### config.mk
export PLATFORM = asap7
export DESIGN_NAME = wishbone_crossbar_flat
export DESIGN_NICKNAME = d
export VERILOG_FILES = /design/src/rtl/wb_xbar_pkg.sv /design/src/rtl/wishbone_if.sv /design/src/rtl/wb_arbiter2.sv /design/src/rtl/wishbone_crossbar.sv /design/src/flat_wrapper.sv
export SDC_FILE = /design/constraint.sdc
export NUM_CORES = 1
export LEC_CHECK = 0
export BUFFER_PORTS_ARGS = -buffer_cell BUFx2_ASAP7_75t_R
export CAP_MARGIN = 20
export CELL_PAD_IN_SITES_DETAIL_PLACEMENT = 1
export CELL_PAD_IN_SITES_GLOBAL_PLACEMENT = 1
export CORE_AREA = 1 1 16.8 17
export CORNER = TC
export CTS_CLUSTER_SIZE = 24
export DETAILED_ROUTE_END_ITERATION = 10
export DIE_AREA = 0 0 17.8 18
export PLACE_DENSITY_LB_ADDON = 0.1
export SYNTH_ARGS = -nofsm -noshare
export SYNTH_HDL_FRONTEND = slang
export SYNTH_SLANG_ARGS = --single-unit
### constraint.sdc
# times in ps, capacitances in fF
create_clock -name clk -period 293 [get_ports clk]
set_input_delay 14.65 -clock clk [delete_from_list [all_inputs] [get_ports clk]]
set_output_delay 14.65 -clock clk [all_outputs]
set_load 10 [all_outputs]
### src/rtl/wb_xbar_pkg.sv
// wb_xbar_pkg: shared region constants, selector/owner enums and bus bundles for the crossbar.
package wb_xbar_pkg;
    localparam logic [31:0] ROM_BASE_DEF  = 32'h0000_0000;
    localparam logic [31:0] UART_BASE_DEF = 32'h1000_0000;
    localparam logic [31:0] RAM_BASE_DEF  = 32'h8000_0000;
    localparam logic [31:0] REGION_MASK   = 32'hF000_0000;

    typedef enum logic [1:0] {SLV_ROM, SLV_RAM, SLV_UART, SLV_NONE} slave_sel_t;
    typedef enum logic [1:0] {OWN_NONE, OWN_M0, OWN_M1} owner_t;

    typedef struct packed {
        logic [31:0] adr;
        logic [31:0] dat;
        logic        we;
        logic [3:0]  sel;
        logic        stb;
        logic        cyc;
    } wb_req_t;

    typedef struct packed {
        logic [31:0] dat;
        logic        ack;
    } wb_rsp_t;

    // RAM owns the whole upper half, so it is checked before the 256 MB regions
    function automatic slave_sel_t decode(input logic [31:0] a, rom_b, uart_b, ram_b);
        return (a[31] == ram_b[31]) ? SLV_RAM :
               ((a & REGION_MASK) == (rom_b & REGION_MASK))  ? SLV_ROM :
               ((a & REGION_MASK) == (uart_b & REGION_MASK)) ? SLV_UART : SLV_NONE;
    endfunction
endpackage

### src/rtl/wishbone_if.sv
// wishbone_if: Wishbone classic bundle; master drives the request, slave drives data_out/ack.
interface wishbone_if;
    logic [31:0] address;
    logic [31:0] data_in;
    logic [31:0] data_out;
    logic        write_enable;
    logic [3:0]  select;
    logic        strobe;
    logic        cycle;
    logic        ack;

    modport master(output address, data_in, write_enable, select, strobe, cycle,
                   input data_out, ack);
    modport slave(input address, data_in, write_enable, select, strobe, cycle,
                  output data_out, ack);
endinterface

### src/rtl/wb_arbiter2.sv
// wb_arbiter2: two-requester fixed-priority arbiter; grant is held until the owner drops cycle.
module wb_arbiter2
    import wb_xbar_pkg::*;
(
    input  logic       clk,
    input  logic       reset,
    input  logic [1:0] i_req,
    input  logic [1:0] i_cyc,
    output owner_t     o_owner
);
    owner_t r_owner;

    always_ff @(posedge clk or negedge reset)
        if (!reset)
            r_owner <= OWN_NONE;
        else
            r_owner <= (r_owner == OWN_NONE) ? (i_req[0] ? OWN_M0 : i_req[1] ? OWN_M1 : OWN_NONE) :
                       ((r_owner == OWN_M0) ? i_cyc[0] : i_cyc[1]) ? r_owner : OWN_NONE;

    assign o_owner = r_owner;
endmodule

### src/rtl/wishbone_crossbar.sv
// wishbone_crossbar: 2-master x 3-slave Wishbone classic crossbar (ROM, RAM, UART)
// with per-slave arbitration and local termination of unmapped accesses.
module wishbone_crossbar
    import wb_xbar_pkg::*;
#(
    parameter logic [31:0] ROM_BASE  = ROM_BASE_DEF,
    parameter logic [31:0] UART_BASE = UART_BASE_DEF,
    parameter logic [31:0] RAM_BASE  = RAM_BASE_DEF
) (
    input  logic       clk,
    input  logic       reset,
    wishbone_if.slave  wb_m0,
    wishbone_if.slave  wb_m1,
    wishbone_if.master wb_rom,
    wishbone_if.master wb_ram,
    wishbone_if.master wb_uart
);
    wb_req_t    w_mreq[2];
    wb_rsp_t    w_mrsp[2];
    wb_req_t    w_sreq[3];
    wb_rsp_t    w_srsp[3];
    slave_sel_t w_sel[2];
    owner_t     w_own[3];
    logic [1:0] r_um_ack;

    assign w_mreq[0] = {wb_m0.address, wb_m0.data_in, wb_m0.write_enable, wb_m0.select, wb_m0.strobe, wb_m0.cycle};
    assign w_mreq[1] = {wb_m1.address, wb_m1.data_in, wb_m1.write_enable, wb_m1.select, wb_m1.strobe, wb_m1.cycle};
    assign {wb_m0.data_out, wb_m0.ack} = w_mrsp[0];
    assign {wb_m1.data_out, wb_m1.ack} = w_mrsp[1];

    assign {wb_rom.address, wb_rom.data_in, wb_rom.write_enable, wb_rom.select, wb_rom.strobe, wb_rom.cycle} = w_sreq[0];
    assign {wb_ram.address, wb_ram.data_in, wb_ram.write_enable, wb_ram.select, wb_ram.strobe, wb_ram.cycle} = w_sreq[1];
    assign {wb_uart.address, wb_uart.data_in, wb_uart.write_enable, wb_uart.select, wb_uart.strobe, wb_uart.cycle} = w_sreq[2];
    assign w_srsp[0] = {wb_rom.data_out, wb_rom.ack};
    assign w_srsp[1] = {wb_ram.data_out, wb_ram.ack};
    assign w_srsp[2] = {wb_uart.data_out, wb_uart.ack};

    assign w_sel[0] = decode(w_mreq[0].adr, ROM_BASE, UART_BASE, RAM_BASE);
    assign w_sel[1] = decode(w_mreq[1].adr, ROM_BASE, UART_BASE, RAM_BASE);

    // slave index s follows slave_sel_t ordering: 0=ROM, 1=RAM, 2=UART
    for (genvar s = 0; s < 3; s++) begin : g_slv
        logic [1:0] w_req;
        assign w_req = {w_mreq[1].cyc & w_mreq[1].stb & (w_sel[1] == slave_sel_t'(s)),
                        w_mreq[0].cyc & w_mreq[0].stb & (w_sel[0] == slave_sel_t'(s))};
        wb_arbiter2 u_arb (
            .clk     (clk),
            .reset   (reset),
            .i_req   (w_req),
            .i_cyc   ({w_mreq[1].cyc, w_mreq[0].cyc}),
            .o_owner (w_own[s])
        );
        assign w_sreq[s] = (w_own[s] == OWN_M0) ? w_mreq[0] :
                           (w_own[s] == OWN_M1) ? w_mreq[1] : '0;
    end

    // the ~r_um_ack term keeps a held strobe from producing a second ack
    always_ff @(posedge clk or negedge reset)
        if (!reset)
            r_um_ack <= '0;
        else
            for (int m = 0; m < 2; m++)
                r_um_ack[m] <= w_mreq[m].cyc & w_mreq[m].stb & (w_sel[m] == SLV_NONE) & ~r_um_ack[m];

    always_comb begin
        for (int m = 0; m < 2; m++) begin
            w_mrsp[m] = {32'h0, r_um_ack[m]};
            for (int s = 0; s < 3; s++)
                if (w_sel[m] == slave_sel_t'(s) && w_own[s] == ((m == 0) ? OWN_M0 : OWN_M1))
                    w_mrsp[m] = w_srsp[s];
        end
    end
endmodule

### src/flat_wrapper.sv
// flat-port wrapper written by rule: the top's interface ports become plain ports
module wishbone_crossbar_flat import wb_xbar_pkg::*;
#(
    parameter logic [31:0] ROM_BASE  = ROM_BASE_DEF,
    parameter logic [31:0] UART_BASE = UART_BASE_DEF,
    parameter logic [31:0] RAM_BASE  = RAM_BASE_DEF
)
  (clk, reset, wb_m0_address, wb_m0_data_in, wb_m0_write_enable, wb_m0_select, wb_m0_strobe, wb_m0_cycle, wb_m0_data_out, wb_m0_ack, wb_m1_address, wb_m1_data_in, wb_m1_write_enable, wb_m1_select, wb_m1_strobe, wb_m1_cycle, wb_m1_data_out, wb_m1_ack, wb_rom_address, wb_rom_data_in, wb_rom_write_enable, wb_rom_select, wb_rom_strobe, wb_rom_cycle, wb_rom_data_out, wb_rom_ack, wb_ram_address, wb_ram_data_in, wb_ram_write_enable, wb_ram_select, wb_ram_strobe, wb_ram_cycle, wb_ram_data_out, wb_ram_ack, wb_uart_address, wb_uart_data_in, wb_uart_write_enable, wb_uart_select, wb_uart_strobe, wb_uart_cycle, wb_uart_data_out, wb_uart_ack);
  wishbone_if wb_m0_i ();
  wishbone_if wb_m1_i ();
  wishbone_if wb_rom_i ();
  wishbone_if wb_ram_i ();
  wishbone_if wb_uart_i ();
  input  logic clk;
  input  logic reset;
  input wire logic [$bits(wb_m0_i.address)-1:0] wb_m0_address;
  input wire logic [$bits(wb_m0_i.data_in)-1:0] wb_m0_data_in;
  input wire logic [$bits(wb_m0_i.write_enable)-1:0] wb_m0_write_enable;
  input wire logic [$bits(wb_m0_i.select)-1:0] wb_m0_select;
  input wire logic [$bits(wb_m0_i.strobe)-1:0] wb_m0_strobe;
  input wire logic [$bits(wb_m0_i.cycle)-1:0] wb_m0_cycle;
  output wire logic [$bits(wb_m0_i.data_out)-1:0] wb_m0_data_out;
  output wire logic [$bits(wb_m0_i.ack)-1:0] wb_m0_ack;
  input wire logic [$bits(wb_m1_i.address)-1:0] wb_m1_address;
  input wire logic [$bits(wb_m1_i.data_in)-1:0] wb_m1_data_in;
  input wire logic [$bits(wb_m1_i.write_enable)-1:0] wb_m1_write_enable;
  input wire logic [$bits(wb_m1_i.select)-1:0] wb_m1_select;
  input wire logic [$bits(wb_m1_i.strobe)-1:0] wb_m1_strobe;
  input wire logic [$bits(wb_m1_i.cycle)-1:0] wb_m1_cycle;
  output wire logic [$bits(wb_m1_i.data_out)-1:0] wb_m1_data_out;
  output wire logic [$bits(wb_m1_i.ack)-1:0] wb_m1_ack;
  output wire logic [$bits(wb_rom_i.address)-1:0] wb_rom_address;
  output wire logic [$bits(wb_rom_i.data_in)-1:0] wb_rom_data_in;
  output wire logic [$bits(wb_rom_i.write_enable)-1:0] wb_rom_write_enable;
  output wire logic [$bits(wb_rom_i.select)-1:0] wb_rom_select;
  output wire logic [$bits(wb_rom_i.strobe)-1:0] wb_rom_strobe;
  output wire logic [$bits(wb_rom_i.cycle)-1:0] wb_rom_cycle;
  input wire logic [$bits(wb_rom_i.data_out)-1:0] wb_rom_data_out;
  input wire logic [$bits(wb_rom_i.ack)-1:0] wb_rom_ack;
  output wire logic [$bits(wb_ram_i.address)-1:0] wb_ram_address;
  output wire logic [$bits(wb_ram_i.data_in)-1:0] wb_ram_data_in;
  output wire logic [$bits(wb_ram_i.write_enable)-1:0] wb_ram_write_enable;
  output wire logic [$bits(wb_ram_i.select)-1:0] wb_ram_select;
  output wire logic [$bits(wb_ram_i.strobe)-1:0] wb_ram_strobe;
  output wire logic [$bits(wb_ram_i.cycle)-1:0] wb_ram_cycle;
  input wire logic [$bits(wb_ram_i.data_out)-1:0] wb_ram_data_out;
  input wire logic [$bits(wb_ram_i.ack)-1:0] wb_ram_ack;
  output wire logic [$bits(wb_uart_i.address)-1:0] wb_uart_address;
  output wire logic [$bits(wb_uart_i.data_in)-1:0] wb_uart_data_in;
  output wire logic [$bits(wb_uart_i.write_enable)-1:0] wb_uart_write_enable;
  output wire logic [$bits(wb_uart_i.select)-1:0] wb_uart_select;
  output wire logic [$bits(wb_uart_i.strobe)-1:0] wb_uart_strobe;
  output wire logic [$bits(wb_uart_i.cycle)-1:0] wb_uart_cycle;
  input wire logic [$bits(wb_uart_i.data_out)-1:0] wb_uart_data_out;
  input wire logic [$bits(wb_uart_i.ack)-1:0] wb_uart_ack;
  assign wb_m0_i.address = wb_m0_address;
  assign wb_m0_i.data_in = wb_m0_data_in;
  assign wb_m0_i.write_enable = wb_m0_write_enable;
  assign wb_m0_i.select = wb_m0_select;
  assign wb_m0_i.strobe = wb_m0_strobe;
  assign wb_m0_i.cycle = wb_m0_cycle;
  assign wb_m0_data_out = wb_m0_i.data_out;
  assign wb_m0_ack = wb_m0_i.ack;
  assign wb_m1_i.address = wb_m1_address;
  assign wb_m1_i.data_in = wb_m1_data_in;
  assign wb_m1_i.write_enable = wb_m1_write_enable;
  assign wb_m1_i.select = wb_m1_select;
  assign wb_m1_i.strobe = wb_m1_strobe;
  assign wb_m1_i.cycle = wb_m1_cycle;
  assign wb_m1_data_out = wb_m1_i.data_out;
  assign wb_m1_ack = wb_m1_i.ack;
  assign wb_rom_address = wb_rom_i.address;
  assign wb_rom_data_in = wb_rom_i.data_in;
  assign wb_rom_write_enable = wb_rom_i.write_enable;
  assign wb_rom_select = wb_rom_i.select;
  assign wb_rom_strobe = wb_rom_i.strobe;
  assign wb_rom_cycle = wb_rom_i.cycle;
  assign wb_rom_i.data_out = wb_rom_data_out;
  assign wb_rom_i.ack = wb_rom_ack;
  assign wb_ram_address = wb_ram_i.address;
  assign wb_ram_data_in = wb_ram_i.data_in;
  assign wb_ram_write_enable = wb_ram_i.write_enable;
  assign wb_ram_select = wb_ram_i.select;
  assign wb_ram_strobe = wb_ram_i.strobe;
  assign wb_ram_cycle = wb_ram_i.cycle;
  assign wb_ram_i.data_out = wb_ram_data_out;
  assign wb_ram_i.ack = wb_ram_ack;
  assign wb_uart_address = wb_uart_i.address;
  assign wb_uart_data_in = wb_uart_i.data_in;
  assign wb_uart_write_enable = wb_uart_i.write_enable;
  assign wb_uart_select = wb_uart_i.select;
  assign wb_uart_strobe = wb_uart_i.strobe;
  assign wb_uart_cycle = wb_uart_i.cycle;
  assign wb_uart_i.data_out = wb_uart_data_out;
  assign wb_uart_i.ack = wb_uart_ack;
  wishbone_crossbar #(.ROM_BASE(ROM_BASE), .UART_BASE(UART_BASE), .RAM_BASE(RAM_BASE)) u_core (.clk(clk), .reset(reset), .wb_m0(wb_m0_i), .wb_m1(wb_m1_i), .wb_rom(wb_rom_i), .wb_ram(wb_ram_i), .wb_uart(wb_uart_i));
endmodule
### asap7_excerpts/config.mk
# Excerpt of asap7/config.mk
# A value set with ?= is a default, which the design's own settings replace.
export DONT_USE_CELLS          = *x1p*_ASAP7* *xp*_ASAP7*
export DONT_USE_CELLS          += SDF* ICG*
export PLACE_DENSITY ?= 0.60
export MIN_ROUTING_LAYER       ?= M2
export MIN_CLK_ROUTING_LAYER   ?= M4
export MAX_ROUTING_LAYER       ?= M7
### asap7_excerpts/tech.lef
# Excerpt of asap7/lef/asap7_tech_1x_201209.lef
LAYER M1
  TYPE ROUTING ;
  DIRECTION VERTICAL ;
  PITCH 0.036 ;
  WIDTH 0.018 ;
END M1
LAYER M2
  TYPE ROUTING ;
  DIRECTION HORIZONTAL ;
  WIDTH 0.018 ;
  PITCH 0.045 0.036 ;
END M2
LAYER M3
  TYPE ROUTING ;
  DIRECTION VERTICAL ;
  PITCH 0.036 ;
  WIDTH 0.018 ;
END M3
LAYER M4
  TYPE ROUTING ;
  DIRECTION HORIZONTAL ;
  PITCH 0.048 ;
  WIDTH 0.024 ;
END M4
LAYER M5
  TYPE ROUTING ;
  DIRECTION VERTICAL ;
  PITCH 0.048 ;
  WIDTH 0.024 ;
END M5
LAYER M6
  TYPE ROUTING ;
  DIRECTION HORIZONTAL ;
  PITCH 0.064 ;
  WIDTH 0.032 ;
END M6
LAYER M7
  TYPE ROUTING ;
  DIRECTION VERTICAL ;
  PITCH 0.064 ;
  WIDTH 0.032 ;
  TYPE ROUTING ;
  DIRECTION VERTICAL ;
END M7
# Excerpt of asap7/lef/asap7sc7p5t_28_R_1x_220121a.lef
SITE asap7sc7p5t
  CLASS CORE ;
  SIZE 0.054 BY 0.270 ;
END asap7sc7p5t
### asap7_excerpts/setRC.tcl
# Excerpt of asap7/setRC.tcl
# Resistance in kohm and capacitance in fF, per um of wire. Final timing uses extracted values instead.
set_layer_rc -layer M2 -resistance 4.62311E-02 -capacitance 1.84542E-01
set_layer_rc -layer M3 -resistance 3.63251E-02 -capacitance 1.53955E-01
set_layer_rc -layer M4 -resistance 2.03083E-02 -capacitance 1.89434E-01
set_layer_rc -layer M5 -resistance 1.93005E-02 -capacitance 1.71593E-01
set_layer_rc -layer M6 -resistance 1.18619E-02 -capacitance 1.76146E-01
set_layer_rc -layer M7 -resistance 1.25311E-02 -capacitance 1.47030E-01
set_wire_rc -signal -resistance 3.23151E-02 -capacitance 1.73323E-01
set_wire_rc -clock -resistance 5.13971E-02 -capacitance 1.44549E-01
### asap7_excerpts/cells.lib
/* Excerpt of the cell library that the flow read, with its values unchanged. Cells: for some kinds
   of gate, the type with the most total area after synthesis of the first run. Some cells of the
   worst setup path after synthesis of the first run are included. Some of that path's arcs have
   their delay table, with only the index points near the path's slews and loads. Where several
   tables fit an arc's edges, the slowest sets its delay; tables that set no delay on this path are
   left out. All files have the units and conditions of the first. Other cells, attributes and
   tables are omitted. */
/* asap7/lib/NLDM/asap7sc7p5t_AO_RVT_TT_nldm_211120.lib.gz */
library (asap7sc7p5t_AO_RVT_TT_nldm_211120) {
  delay_model : table_lookup;
  capacitive_load_unit (1,ff);
  leakage_power_unit : "1pW";
  time_unit : "1ps";
  voltage_unit : "1V";
  nom_temperature : 25;
  nom_voltage : 0.7;
  operating_conditions (PVT_0P7V_25C) {
    process : 1;
    temperature : 25;
    voltage : 0.7;
  }
  lu_table_template (delay_template_7x7_x1) {
    variable_1 : input_net_transition;
    variable_2 : total_output_net_capacitance;
  }
  cell (AO222x2_ASAP7_75t_R) {
    area : 0.17496;
    pin (Y) {
      direction : output;
      function : "(A1 * A2) + (B1 * B2) + (C1 * C2)";
      max_capacitance : 92.16;
      timing () {
        related_pin : "B1";
        timing_sense : positive_unate;
        timing_type : combinational;
        when : "(A1 * !A2 * B2 * C1 * !C2)";
        cell_rise (delay_template_7x7_x1) {
          index_1 ("10, 20");
          index_2 ("5.76, 11.52, 23.04");
          values ( \
            "37.7328, 49.8708, 72.999", \
            "41.0569, 53.1988, 76.3399" \
          );
        }
      }
    }
    pin (A1) {
      direction : input;
      capacitance : 0.547959;
    }
    pin (A2) {
      direction : input;
      capacitance : 0.514666;
    }
    pin (B1) {
      direction : input;
      capacitance : 0.544398;
    }
    pin (B2) {
      direction : input;
      capacitance : 0.499046;
    }
    pin (C1) {
      direction : input;
      capacitance : 0.589144;
    }
    pin (C2) {
      direction : input;
      capacitance : 0.545787;
    }
  }
  cell (AO22x1_ASAP7_75t_R) {
    area : 0.13122;
    leakage_power () {
      value : 109.675;
    }
    pin (Y) {
      direction : output;
      function : "(A1 * A2) + (B1 * B2)";
      max_capacitance : 46.08;
    }
    pin (A1) {
      direction : input;
      capacitance : 0.373286;
    }
    pin (A2) {
      direction : input;
      capacitance : 0.408576;
    }
    pin (B1) {
      direction : input;
      capacitance : 0.396932;
    }
    pin (B2) {
      direction : input;
      capacitance : 0.423442;
    }
  }
}
/* asap7/lib/NLDM/asap7sc7p5t_INVBUF_RVT_TT_nldm_220122.lib.gz */
library (asap7sc7p5t_INVBUF_RVT_TT_nldm_211120) {
  lu_table_template (delay_template_7x7_x1) {
    variable_1 : input_net_transition;
    variable_2 : total_output_net_capacitance;
  }
  cell (BUFx2_ASAP7_75t_R) {
    area : 0.0729;
    leakage_power () {
      value : 136.426;
    }
    pin (Y) {
      direction : output;
      function : "A";
      max_capacitance : 92.16;
    }
    pin (A) {
      direction : input;
      capacitance : 0.534279;
    }
  }
  cell (BUFx6f_ASAP7_75t_R) {
    area : 0.1458;
    pin (Y) {
      direction : output;
      function : "A";
      max_capacitance : 184.32;
      timing () {
        related_pin : "A";
        timing_sense : positive_unate;
        timing_type : combinational;
        cell_rise (delay_template_7x7_x1) {
          index_1 ("20, 40");
          index_2 ("2.88, 5.76, 11.52");
          values ( \
            "19.7255, 22.1322, 26.3731", \
            "24.7103, 27.1907, 31.4782" \
          );
        }
      }
    }
    pin (A) {
      direction : input;
      capacitance : 1.20287;
    }
  }
  cell (INVx3_ASAP7_75t_R) {
    area : 0.0729;
    pin (Y) {
      direction : output;
      function : "!A";
      max_capacitance : 92.16;
      timing () {
        related_pin : "A";
        timing_sense : negative_unate;
        timing_type : combinational;
        cell_rise (delay_template_7x7_x1) {
          index_1 ("20, 40, 80, 160");
          index_2 ("1.44, 2.88, 5.76");
          values ( \
            "9.74644, 12.6132, 17.0909", \
            "12.9711, 17.0825, 23.2044", \
            "17.4145, 23.0968, 31.5099", \
            "23.4806, 31.1677, 43.0006" \
          );
        }
      }
    }
    pin (A) {
      direction : input;
      capacitance : 1.76686;
    }
  }
}
/* asap7/lib/NLDM/asap7sc7p5t_OA_RVT_TT_nldm_211120.lib.gz */
library (asap7sc7p5t_OA_RVT_TT_nldm_211120) {
  cell (OA21x2_ASAP7_75t_R) {
    area : 0.10206;
    leakage_power () {
      value : 177.822;
    }
    pin (Y) {
      direction : output;
      function : "(A1 * B) + (A2 * B)";
      max_capacitance : 92.16;
    }
    pin (A1) {
      direction : input;
      capacitance : 0.554684;
    }
    pin (A2) {
      direction : input;
      capacitance : 0.584891;
    }
    pin (B) {
      direction : input;
      capacitance : 0.572654;
    }
  }
}
/* asap7/lib/NLDM/asap7sc7p5t_SEQ_RVT_TT_nldm_220123.lib */
library (asap7sc7p5t_SEQ_RVT_TT_nldm_220123) {
  lu_table_template (delay_template_7x7) {
    variable_1 : input_net_transition;
    variable_2 : total_output_net_capacitance;
  }
  cell (DFFASRHQNx1_ASAP7_75t_R) {
    area : 0.37908;
    leakage_power () {
      value : 288.555;
    }
    pin (QN) {
      direction : output;
      function : "IQN";
      max_capacitance : 46.08;
      timing () {
        related_pin : "CLK";
        timing_sense : non_unate;
        timing_type : rising_edge;
        cell_fall (delay_template_7x7) {
          index_1 ("5, 10");
          index_2 ("2.88, 5.76");
          values ( \
            "67.2161, 80.6453", \
            "68.9454, 82.3745" \
          );
        }
      }
    }
    pin (CLK) {
      direction : input;
      capacitance : 0.462899;
    }
    pin (D) {
      direction : input;
      capacitance : 0.561679;
    }
    pin (RESETN) {
      direction : input;
      capacitance : 0.73979;
    }
    pin (SETN) {
      direction : input;
      capacitance : 1.07945;
    }
    ff (IQN,IQNN) {
      clear : "!SETN";
      clocked_on : "CLK";
      next_state : "!D";
      preset : "!RESETN";
    }
  }
}
/* asap7/lib/NLDM/asap7sc7p5t_SIMPLE_RVT_TT_nldm_211120.lib.gz */
library (asap7sc7p5t_SIMPLE_RVT_TT_nldm_211120) {
  lu_table_template (delay_template_7x7_x1) {
    variable_1 : input_net_transition;
    variable_2 : total_output_net_capacitance;
  }
  cell (AND3x2_ASAP7_75t_R) {
    area : 0.10206;
    pin (Y) {
      direction : output;
      function : "(A * B * C)";
      max_capacitance : 92.16;
      timing () {
        related_pin : "C";
        timing_sense : positive_unate;
        timing_type : combinational;
        cell_rise (delay_template_7x7_x1) {
          index_1 ("10, 20");
          index_2 ("1.44, 2.88, 5.76");
          values ( \
            "29.4697, 33.7003, 40.7189", \
            "31.2282, 35.4503, 42.4822" \
          );
        }
      }
    }
    pin (A) {
      direction : input;
      capacitance : 0.590458;
    }
    pin (B) {
      direction : input;
      capacitance : 0.550805;
    }
    pin (C) {
      direction : input;
      capacitance : 0.584114;
    }
  }
}
Yosys cells after proc, flatten, opt, wreduce, memory -nomap -nowiden
Index checks and enable logic that the tools add are counted.
{"block": "totals", "input_bits": 243, "out_inout_bits": 279, "wordCells": 81, "regBits": 8}
{"block": "classes", "bitwise_logic": 14, "eq_ne": 17, "n_reduce_logical": 13, "mux": 33}
{"cell": "71-bit 2-to-1 mux", "count": 6}
{"cell": "33-bit 2-to-1 mux", "count": 6}
{"cell": "32-bit logical NOT", "count": 2}
{"cell": "2-bit 2-to-1 mux", "count": 16}
{"cell": "2-bit == test, second input constant", "count": 7}
{"cell": "1-bit bitwise AND", "count": 12}
{"cell": "2-bit by 1-bit == test with 1-bit output, second input constant", "count": 5}
{"cell": "2-bit logical NOT", "count": 5}
{"cell": "4-bit by 1-bit == test with 1-bit output, second input constant", "count": 2}
{"cell": "1-bit logical AND", "count": 6}
{"cell": "2-bit inequality test, second input constant", "count": 3}
{"cell": "1-bit 2-to-1 mux", "count": 5}
{"cell": "1-bit NOT", "count": 2}

Logic depth before layout (Yosys ltp)
Gate-level depths: netlist of the first run.
{"block": "depth", "word_depth": 9, "depth_mapped": 5, "mapped_depth_nobuf": 4}

By module
Synthesis of the first run repeated with hierarchy kept, for this count alone.
{"block": "hier_totals", "hier_cells": 426, "area_unflattened_um2": 54.106}
{"mod": "wishbone_crossbar", "seq_area_each_um2": 0.758, "n_inst": 1, "cells_per_inst": 390, "area_per_inst_um2": 49.514}
{"mod": "wb_arbiter2", "seq_area_each_um2": 0.758, "n_inst": 3, "cells_per_inst": 12, "area_per_inst_um2": 1.531}

Least setup slack after synthesis of the first run
Ideal clock, no wire load.
{"block": "synth_path", "path_type": "register -> output", "startpoint": "reg u_core.g_slv[0].u_arb.r_owner[0]", "endpoint": "out wb_m0_data_out[10]", "stages_incl_launch_ff": 6, "required_time_ps": 278.4, "n_path_buf": 1, "arrival_ps": 231.1, "path_slack_ps": 47.3, "path_cell_list": "DFFASRHQNx1 INVx3 AND2x4 AND3x2 BUFx6f AO222x2"}
{"block": "synth_between", "elab_chain_cells": 5}
{"element": "start: declaration", "line": "wb_arbiter2.sv:11", "text": "owner_t r_owner;"}
{"element": "start signal: assignment", "line": "wb_arbiter2.sv:17", "text": "r_owner <= (r_owner == OWN_NONE) ? (i_req[0] ? OWN_M0 : i_req[1] ? OWN_M1 : OWN_NONE) :"}
{"element": "2-bit by 1-bit == test with 1-bit output", "line": "wishbone_crossbar.sv:69", "text": "if (w_sel[m] == slave_sel_t'(s) && w_own[s] == ((m == 0) ? OWN_M0 : OWN_M1))"}
{"element": "1-bit logical AND", "line": "wishbone_crossbar.sv:69"}
{"element": "33-bit 2-to-1 mux (3 in series)", "line": "wishbone_crossbar.sv:69"}
{"element": "end: declaration", "line": "flat_wrapper.sv:22", "text": "output wire logic [$bits(wb_m0_i.data_out)-1:0] wb_m0_data_out;"}
Every way passes these cells.

Worst setup path after layout of the first run
{"block": "layout_path", "startpoint": "reg u_core.g_slv[0].u_arb.r_owner[0]", "endpoint": "out wb_rom_data_in[23]"}
{"block": "layout_between", "elab_chain_cells": 3, "elab_cells_between_ends": 4, "classes_between": "2 x eq/ne; 2 x mux"}
{"element": "2-bit == test", "line": "wishbone_crossbar.sv:54", "text": "(w_own[s] == OWN_M1) ? w_mreq[1] : '0;"}
{"element": "71-bit 2-to-1 mux", "line": "wishbone_crossbar.sv:54"}
{"element": "71-bit 2-to-1 mux (*)", "line": "wishbone_crossbar.sv:53", "text": "assign w_sreq[s] = (w_own[s] == OWN_M0) ? w_mreq[0] :"}
{"element": "end: declaration", "line": "flat_wrapper.sv:33", "text": "output wire logic [$bits(wb_rom_i.data_in)-1:0] wb_rom_data_in;"}
Every way passes the cells marked *; elsewhere a longest branch is shown, timed or not.

Cells and area after synthesis of the first run, for the excerpt's cell types
{"cell_type": "AO22x1", "count": 210, "total_area_um2": 27.556}
{"cell_type": "AO222x2", "count": 64, "total_area_um2": 11.197}
{"cell_type": "BUFx2", "count": 53, "total_area_um2": 3.864}
{"cell_type": "DFFASRHQNx1", "count": 8, "total_area_um2": 3.033}
{"cell_type": "BUFx6f", "count": 6, "total_area_um2": 0.875}
{"cell_type": "OA21x2", "count": 7, "total_area_um2": 0.714}
{"cell_type": "AND3x2", "count": 1, "total_area_um2": 0.102}
{"cell_type": "INVx3", "count": 1, "total_area_um2": 0.073}
{"cell_type": "types not in the excerpt (21)", "count": 64, "total_area_um2": 5.949}
{"cell_type": "all cells", "count": 414, "total_area_um2": 53.363}

Worst setup path after synthesis of the first run, arc by arc
Ideal clock, no wire load.
{"block": "synth_launch", "path_type": "register -> output", "launch_clock_arrival_ps": 0.0}
{"cell_type": "DFFASRHQNx1", "arc": "CLK->QN", "edges": "rise->fall", "input_slew_ps": 0.0, "fanout": 7, "load_fF": 5.00, "arc_delay_ps": 75.4}
{"cell_type": "INVx3", "arc": "A->Y", "edges": "fall->rise", "input_slew_ps": 51.6, "fanout": 5, "load_fF": 3.28, "arc_delay_ps": 19.8}
{"cell_type": "AND2x4", "arc": "A->Y", "edges": "rise->rise", "input_slew_ps": 22.5, "fanout": 8, "load_fF": 4.32, "arc_delay_ps": 24.8}
{"cell_type": "AND3x2", "arc": "C->Y", "edges": "rise->rise", "input_slew_ps": 15.8, "fanout": 5, "load_fF": 4.68, "arc_delay_ps": 39.1}
{"cell_type": "BUFx6f", "arc": "A->Y", "edges": "rise->rise", "input_slew_ps": 28.5, "fanout": 10, "load_fF": 5.74, "arc_delay_ps": 24.3}
{"cell_type": "AO222x2", "arc": "B1->Y", "edges": "rise->rise", "input_slew_ps": 13.2, "fanout": 1, "load_fF": 10.00, "arc_delay_ps": 47.7}
{"block": "synth_path_end", "arrival_ps": 231.1, "required_time_ps": 278.3, "path_slack_ps": 47.3}

==> reports/metrics.yaml, run 1 <==
status: "complete, but fails checks"
violations: "setup timing"
cts_tree: "done"
fin_crit_sh_pct: 114.0
synth_common_cells: "AO22x1, AO222x2, BUFx2"
fin_crit_ps: 333.9
synth-seq-cells: 8
postSynthCellCount: 414
seqCellArea_sq_um: 3.033
combPwrFrac_pct: 90.0
fin_cells: 1045
tns_ps: -1728
syn_avg_cell_area_sq_um: 0.1289
p_switching_mw: 0.3042
io_pins: 522
ir_drop_mv: 1.758
placementRows: 58
drt_wl_total_mm: 3.671
slew_viol_final: 0
regToRegSetupSlack_ps: 105
gp_congestion: 0.6369
power_leakage_nw: 154.5
clk_pin_slew_worst_paths_ps: 13
fin_nets: 1174
htreeDepth: 1
max_stage_delay_ps: 66
viasPerCell: 8.008
dp_hpwl_mm: 2.883
die-area_sq_um: 320.4
grt_use_m2_pct: 23.30
cp_max_fo: 70
startpoint_type: "flop"
crit_path_cell_trace: "INVx3 > AND2x4 > BUFx16f > AO22x2 > BUFx6f"
n_fill_cell: 1651
yosysMostFrequentCell: "AO22x1"
synth.largest_area_cell: "AO22x1"
dp.cells: 1021
seq_area_frac_synth_pct: 5.683
p_int_mw: 0.2186
grt_util_m4_pct: 7.445
synth_area_sq_um: 53.36
synth.top_cells.by_area: "AO22x1, AO222x2, BUFx2, DFFASRHQNx1, BUFx6f"
grt_pass1_vias: 7937
pwr-share-clk_pct: 5.7
cp.arrival_ps: 319
grt_max_degree: 71
relSlewSlack_pct: 43.05
swShare_pct: 58.17
portBuffers: 521
critPathRequiredTime_ps: 278
grtUsageTotal_pct: 12.31
cts.sinks: 8
ant_nets: 0
worst_pin_slew_ps: 182.2
skew_ps: 1.204
async_reset_ff_share_pct: 100.0
sequentialPowerShare_pct: 4.3
setup_viol: 125
multiInputGateArea_sq_um: 46.57
overflow: 0
clock_latency_ps: 46
grt_pass1_wl_mm: 4.991
final_util_pct: 44.88
synth_ff_type: "DFFASRHQNx1"
worstSetupPathType: "reg2out"
grt_most_used_layer: "M2"
max_cap_viol_count: 0
drt_iter0_drc: 137
rsz0062_at_grt: "true"
hp-class: "in2reg"
synth_top_area_share_pct: 51.64
hold_violations: 0
start_util_pct: 21.61
synth_warnings: 1
cts_root_buf: "BUFx4"
grt_util_m3_pct: 23.05
drive_above_1_share_pct: 82.45
die_h_um: 18
clock.fmax_mhz: 2995
wl_per_cell_um: 3.513
firstDrtPassIters: 3
area_growth_pct: 107.7
die_w_um: 17.80
fin_ws_ps: -40.90
cts.path.max_buffers: 2
yosysUniqueCellTypes: 29
end_kind: "output pin"
drc_errors: 0
hold_ws_ps: 0.7124
core-area_sq_um: 246.9
crit_path_top_delay_cell: "DFFASRHQNx1"
cts_made_buffers: 3
powerDensity_nw_per_um2: 4719
final_cell_area_sq_um: 110.8
vias: 8368
diodes: 0
dpl_cell_area_sq_um: 92.98
[stage by stage]
stage          setup slack [ps]  total power [mW]
6_report                 -40.90            0.5229
3_3_place_gp              24.43            0.4271
5_1_grt                  -38.19            0.5349
3_5_place_dp              21.22            0.4289
2_1_floorplan             47.28            0.2838
4_1_cts                 -0.6231            0.4722
[power by group through the flow]
stage	sequential (mW)	clock [mW]	combinational (mW)
after floorplan	0.0229	0	0.261
after global placement	0.0227	0	0.404
after detailed placement	0.0228	0	0.406
after CTS	0.0223	0.0302	0.420
after global routing	0.0225	0.0311	0.481
final	0.0224	0.0300	0.470
[worst max-delay path: cells and delay by family (launching register included)]
kind	cells	cell delay, ps
flip-flops	1	66
AO/OA/AOI/OAI	1	63
buffers and inverters	3	62
AND/OR/NAND/NOR	1	24
[state kept, by name, indices dropped and copies added (netlist names)]
signal                      cells
u_core.g_slv.u_arb.o_owner      6
u_core.r_um_ack                 2
[cells in the final DEF, fill, tap and decap left out, drive strengths merged, types with 2 or more instances in the layout]
master | Yosys | final
AND4 | 5 | 5
AND3 | 7 | 7
OR4 | 3 | 3
AND2 | 9 | 9
AO22 | 211 | 211
AO21 | 5 | 5
NOR3 | 2 | 2
AND5 | 5 | 5
INV | 14 | 14
AO222 | 64 | 64
DFFASRHQN | 8 | 8
OA21 | 7 | 7
OR2 | 2 | 2
BUF | 62 | 570
OR3 | 4 | 4
TIEHI | 1 | 8
[logic make-up after synthesis]
group / share of synthesized area (%)
other cells: 0.08197
compound gates: 76.20
simple gates: 7.459
flops: 5.683
buf+inv: 10.57
[path summary, 6_finish.rpt]
check | cells after the start | endpoint | startpoint
setup / recovery | 5 | wb_rom_data_in[23] | u_core.g_slv[0].u_arb.o_owner[0]
hold / removal | 2 | u_core.g_slv[2].u_arb.o_owner[1] | wb_m1_cycle
setup reg to reg | 4 | u_core.g_slv[0].u_arb.o_owner[1] | u_core.g_slv[0].u_arb.o_owner[0]
hold reg to reg | 1 | u_core.r_um_ack[0] | u_core.r_um_ack[0]
max in group asynchronous | 4 | u_core.g_slv[1].u_arb.o_owner[1] | reset
min in group asynchronous | 4 | u_core.r_um_ack[1] | reset
[layout make-up]
type                            count  share of cell area, %
Sequential cell                     8                  2.736
Timing Repair Buffer              567                  50.97
Inverter                           14                 0.6315
Tap cell                          116                  3.052
Clock buffer                        3                 0.2763
Tie cell                            8                 0.3157
Multi-Input combinational cell    329                  42.02
[timing repair]
item / 4_1_cts / 5_1_grt
endpoints found under the hold margin: 8 / 0
pin swaps: 3 / 84
setup buffers: 6 / 1
endpoints found under the setup margin: 265 / 256
hold buffers: 3 / 0
cloned: 1 / 10
resized for setup: 133 / 551
[per-layer routing]
| layer | wire [um] | part of all wire, % |
|---|---|---|
| M2 | 1173 | 32 |
| M3 | 1584 | 43 |
| M4 | 522 | 14 |
| M5 | 392 | 11 |
| M6 | 0 | 0 |
| M7 | 0 | 0 |
No activity file was read; power rests on OpenSTA's default activity.
==> run 2, diff against run 1 <==
SETUP_SLACK_MARGIN = 20.0   (was not set)
==> run 2 against run 1 <==
  * The run still ends with setup timing unresolved
  * Critical path depth up 2
  * Via count up 6.4%
  * Clock power about the same
  * Hold slack better by 1.3 ps
  * Wire length up 9.3%
  * Maximum frequency up 13%
==> reports/metrics.yaml, run 2 (synthesis results as in run 1) <==
cts.path.max_buffers: 2
layout_commonest_cell: "BUFx2"
cts_made_buffers: 3
r2r_cells: 4
diodes: 0
setup_viol: 10
power_mw: 0.5839
hold_violations: 0
tns_ps: -14.23
critPathRequiredTime_ps: 278
fin_cells: 1080
worst_pin_slew_ps: 58.69
dpl_cell_area_sq_um: 92.98
r2r_start: "u_core.g_slv[0].u_arb.o_owner[0]"
drive_above_1_share_pct: 82.26
die-area_sq_um: 320.4
clock.fmax_mhz: 3374
slew_viol_final: 0
holdCritStartpoint: "wb_m1_cycle"
drt_iter0_drc: 172
viasPerCell: 8.244
violations: "setup timing"
hp-class: "in2reg"
clock_latency_ps: 46
power_leakage_nw: 177.6
area_growth_pct: 125.8
crit_start: "u_core.g_slv[2].u_arb.o_owner[0]"
cts_tree: "done"
largest_register_ffs: 6
ant_nets: 0
end_kind: "output pin"
die_w_um: 17.80
fin_nets: 1209
portBuffers: 521
overflow: 0
regToRegSetupSlack_ps: 105
cp_max_fo: 8
placementRows: 58
cts_root_buf: "BUFx4"
grt_pass1_wl_mm: 5.111
dp.cells: 1021
htreeDepth: 1
fin_crit_ps: 296.4
cts.sinks: 8
fin_ws_ps: -3.422
reg2reg_to: "u_core.g_slv[0].u_arb.o_owner[1]"
hold_ws_ps: 2.062
io_pins: 522
max_cap_viol_count: 0
grt_pass1_vias: 8004
gp_congestion: 0.6369
ir_drop_mv: 1.995
crit_path_end: "wb_m0_ack"
die_h_um: 18
status: "complete, but fails checks"
firstDrtPassIters: 4
powerDensity_nw_per_um2: 4846
final_util_pct: 48.80
worstSetupPathType: "reg2out"
fin_crit_sh_pct: 101.2
drc_errors: 0
final_cell_mix: "BUFx2, BUFx6f, AO22x1"
final_cell_area_sq_um: 120.5
hold_depth: 2
cp.arrival_ps: 282
relSlewSlack_pct: 81.66
core-area_sq_um: 246.9
start_util_pct: 21.61
rsz0062_at_grt: "true"
grt_max_degree: 71
place_ws_ps: 21.22
skew_ps: 1.410
dp_hpwl_mm: 2.883
grtUsageTotal_pct: 12.61
drt_wl_total_mm: 4.012
vias: 8903
startpoint_type: "flop"
wl_per_cell_um: 3.715
clk_pin_slew_worst_paths_ps: 14
run 2: changes by cell type in the layout (fill, tap and decap cells not counted), moves of 3 or more:
cell | before | now
AND3x2 | 0 | 3
BUFx3 | 110 | 84
BUFx2 | 278 | 254
BUFx4 | 3 | 6
AO22x2 | 102 | 91
BUFx12f | 10 | 24
BUFx6f | 136 | 185
BUFx4f | 31 | 46
AO22x1 | 109 | 120
run 2: area by class of cell:
| type | instances | area [sq um] |
|---|---|---|
| fill | 1667 | 126.4 |
| tie | 8 | 0.3499 |
| sequential | 8 | 3.033 |
| tap | 116 | 3.383 |
| multi-input combinational | 331 | 46.86 |
| timing repair buffer | 600 | 65.83 |
| inverter | 14 | 0.7290 |
| clock buffer | 3 | 0.3062 |
run 2: worst min path at each step:
stage                                             endpoint  slack (ps)
after CTS                 u_core.g_slv[2].u_arb.o_owner[1]         0.3
after global routing                    u_core.r_um_ack[1]           2
after detailed placement                u_core.r_um_ack[1]          16
after global placement                  u_core.r_um_ack[1]          16
after floorplan           u_core.g_slv[0].u_arb.o_owner[0]          -7
final                     u_core.g_slv[1].u_arb.o_owner[1]           2
run 2: power breakdown:
group / internal [mW] / leakage (nW) / switching (mW) / total [mW]
Combinational: 0.224 / 176 / 0.307 / 0.532
Clock: 0.0183 / 0.358 / 0.0116 / 0.0299
Sequential: 0.0212 / 1.18 / 0.00122 / 0.0224
Total: 0.263 / 178 / 0.320 / 0.584
run 2: timing repair:
item,4_1_cts,5_1_grt
setup buffers,7,17
gates cloned,3,26
hold buffers,3,0
setup endpoints to repair,278,278
pin swaps,55,45
resized for setup,511,335
hold endpoints to repair,8,0
run 2: worst max-delay path, stage by stage, from the launching register on:
cell and delay [ps]:
DFFASRHQNx1 62, BUFx3 26, INVx3 10, AND4x2 42, BUFx3 31, AOI21x1 11, AO22x2 28, BUFx6f 23
run 2: metal layers:
layer / global-route usage (%) / wire length (um) / up-vias / share of wire, %
M7: 0 / 0 / - / 0
M6: 0 / 0 / 2 / 0
M5: 7.239 / 406 / 6 / 10
M4: 7.590 / 575 / 313 / 14
M3: 24.11 / 1775 / 891 / 44
M2: 23.34 / 1254 / 4691 / 31
M1: - / - / 3000 / -
==> run 3, diff against run 2 <==
ABC_AREA = 1   (was not set)
CORE_AREA = not set   (was 1 1 16.8 17)
CORE_UTILIZATION = 26   (was not set)
DIE_AREA = not set   (was 0 0 17.8 18)
==> run 3 against run 2 <==
  * The flow still finishes with violations (setup timing)
  * Clock-buffer cell count stayed put
  * Synthesized cell count is 45% higher
  * Hold slack better by 1.1 ps
  * Critical endpoint is now wb_uart_address[20]
  * Sequential cell count stayed put
  * Area after synthesis is 25% higher
  * Global-route usage is 1.1 points higher
  * Worst setup slack worse by 11 ps
  * Utilization is 6.6 points higher
  * Sequential power is 3% lower
==> reports/metrics.yaml, run 3 <==
cts_root_buf: "BUFx4"
violations: "setup timing"
layout_commonest_cell: "BUFx2"
path_buf_inv: 3
diodes: 0
dp.cells: 1211
relSlewSlack_pct: 76.25
seq_area_frac_synth_pct: 4.547
cp.arrival_ps: 293
rsz0062_at_grt: "true"
fin_crit_sh_pct: 105.0
hp-class: "in2reg"
dp_hpwl_mm: 3.032
drt_iter0_drc: 121
fin_ws_ps: -14.51
overflow: 0
synth_warnings: 1
status: "complete, but fails checks"
area_growth_pct: 111.6
synth_ff_type: "DFFASRHQNx1"
synth_comb_area_leader: "compound AO/OA/AOI/OAI gates"
hold_ws_ps: 3.123
power_mw: 0.5270
slew_viol_final: 0
crit_path_top_delay_cell: "DFFASRHQNx1"
cts_made_buffers: 3
cts.sinks: 8
final_cell_mix: "BUFx2, BUFx6f, AO22x1"
die-area_sq_um: 324.5
synth_top_area_share_pct: 41.32
routed-wl-m3_mm: 1.814
synthAdderAreaFrac_pct: 0
htreeDepth: 1
core-area_sq_um: 254.6
max_stage_delay_ps: 78
synth.top_cells.by_area: "AO22x1, OAI21x1, AOI21x1, AOI22x1, NOR2x1"
portBuffers: 521
fin_crit_ps: 307.5
synth-seq-cells: 8
cts_tree: "done"
grtUsageTotal_pct: 13.66
end_kind: "output pin"
dpl_cell_area_sq_um: 106.0
skew_ps: 1.017
ant_nets: 0
yosysUniqueCellTypes: 29
synth_simple_gate_area_share_pct: 14.43
worst_pin_slew_ps: 75.99
syn_avg_cell_area_sq_um: 0.1110
drt_wl_total_mm: 4.320
synth-compound-area-share_pct: 66.66
largest_register_ffs: 6
wl_m2_mm: 1.397
die_h_um: 18.02
synth.largest_area_cell: "AO22x1"
synthXorXnorAreaFrac_pct: 0
firstDrtPassIters: 4
final_cell_area_sq_um: 141.1
start_util_pct: 26.19
clock.fmax_mhz: 3252
synth_area_sq_um: 66.69
power_leakage_nw: 218.3
drive_above_1_share_pct: 65.68
clock_latency_ps: 46
fin_nets: 1431
crit_path_cell_trace: "NOR2x2 > BUFx3 > BUFx16f > AO22x2 > BUFx4f"
grt_max_degree: 77
vias: 9773
worstSetupPathType: "reg2out"
placementRows: 59
cts.path.max_buffers: 2
setup_viol: 173
max_cap_viol_count: 0
crit_family: "flip-flops"
grt_pass1_vias: 8967
synth_common_cells: "AO22x1, INVx1, OAI21x1"
ir_drop_mv: 1.703
postSynthCellCount: 601
gp_congestion: 0.6226
wl_per_cell_um: 3.313
io_pins: 522
powerDensity_nw_per_um2: 3734
critPathRequiredTime_ps: 278
grt_pass1_wl_mm: 5.492
hold_violations: 0
cp_max_fo: 36
wl_m4_um: 749
fin_cells: 1304
drc_errors: 0
async_reset_ff_share_pct: 100.0
yosysMostFrequentCell: "AO22x1"
die_w_um: 18.02
startpoint_type: "flop"
clk_pin_slew_worst_paths_ps: 13
viasPerCell: 7.495
[run 3: cell count changes after synthesis, sizes merged, moves of 24 or more]
cell   change
AO222     -64
INV       +64
OAI21     +61
NOR2      +46
AOI21     +41
AOI22     +27
NAND2     +24
[run 3: per-layer routing]
layer	vias up	share of wire (%)	GRT usage, %
M2	5161	32	27.37
M6	0	0	0
M4	301	17	10.24
M7	-	0	0
M5	4	8.3	6.250
M3	874	42	23.99
M1	3433	-	-
[run 3: timing repair]
item,4_1_cts,5_1_grt
setup buffers,18,31
endpoints found under the setup margin,279,279
resized for setup,446,511
hold endpoints to repair,9,0
cloned,14,23
hold buffers,4,0
pin swaps,16,72
[run 3: cell type report]
cell class | count | area (sq um)
tie cells | 8 | 0.3499
repair buffers | 640 | 74.29
inverters | 78 | 3.660
fillers | 1887 | 113.5
clock buffers | 3 | 0.3062
multi-input cells | 449 | 56.05
flip-flops and latches | 8 | 3.033
well taps | 118 | 3.441
[run 3: through the flow]
stage | TNS [ps] | setup WS (ps) | util [%]
global placement | 0 | 18.75 | 41.62
floorplan | 0 | 33.54 | -
detailed placement | 0 | 16.30 | 41.62
global route | -2487 | -19.11 | 55.42
CTS | -187.2 | -7.289 | 47.81
finish | -824.7 | -14.51 | 55.42
[run 3: power breakdown]
part / leakage (nW) / internal [mW] / switching, mW / total [mW]
Combinational: 217 / 0.189 / 0.285 / 0.475
Sequential: 1.17 / 0.0207 / 0.00112 / 0.0218
Clock: 0.358 / 0.0183 / 0.0117 / 0.0300
Total: 218 / 0.229 / 0.298 / 0.527
[run 3: tightest hold or removal path, delay by kind of cell]
family | cells | cell delay, ps
AO/OA/AOI/OAI | 2 | 24
buffers and inverters | 1 | 24
[run 3: path summary, 6_finish.rpt]
path                                                   from                               end  slack [ps]  cells after the start
setup / recovery           u_core.g_slv[2].u_arb.o_owner[1]               wb_uart_address[20]         -15                      5
hold / removal                                  wb_m1_cycle  u_core.g_slv[1].u_arb.o_owner[0]           3                      3
setup reg to reg           u_core.g_slv[2].u_arb.o_owner[1]  u_core.g_slv[2].u_arb.o_owner[0]          70                      7
hold reg to reg                          u_core.r_um_ack[1]                u_core.r_um_ack[1]          69                      1
max in group asynchronous                             reset                u_core.r_um_ack[0]         268                      4
min in group asynchronous                             reset  u_core.g_slv[0].u_arb.o_owner[0]          12                      4
[run 3: kinds of logic (layout without fill, tap and decap cells)]
group	after synthesis	count (layout)
other	1	8
buffers and inverters	143	721
AOI/OAI and AO/OA	349	349
and+or+nand+nor	100	100
DFF	8	8
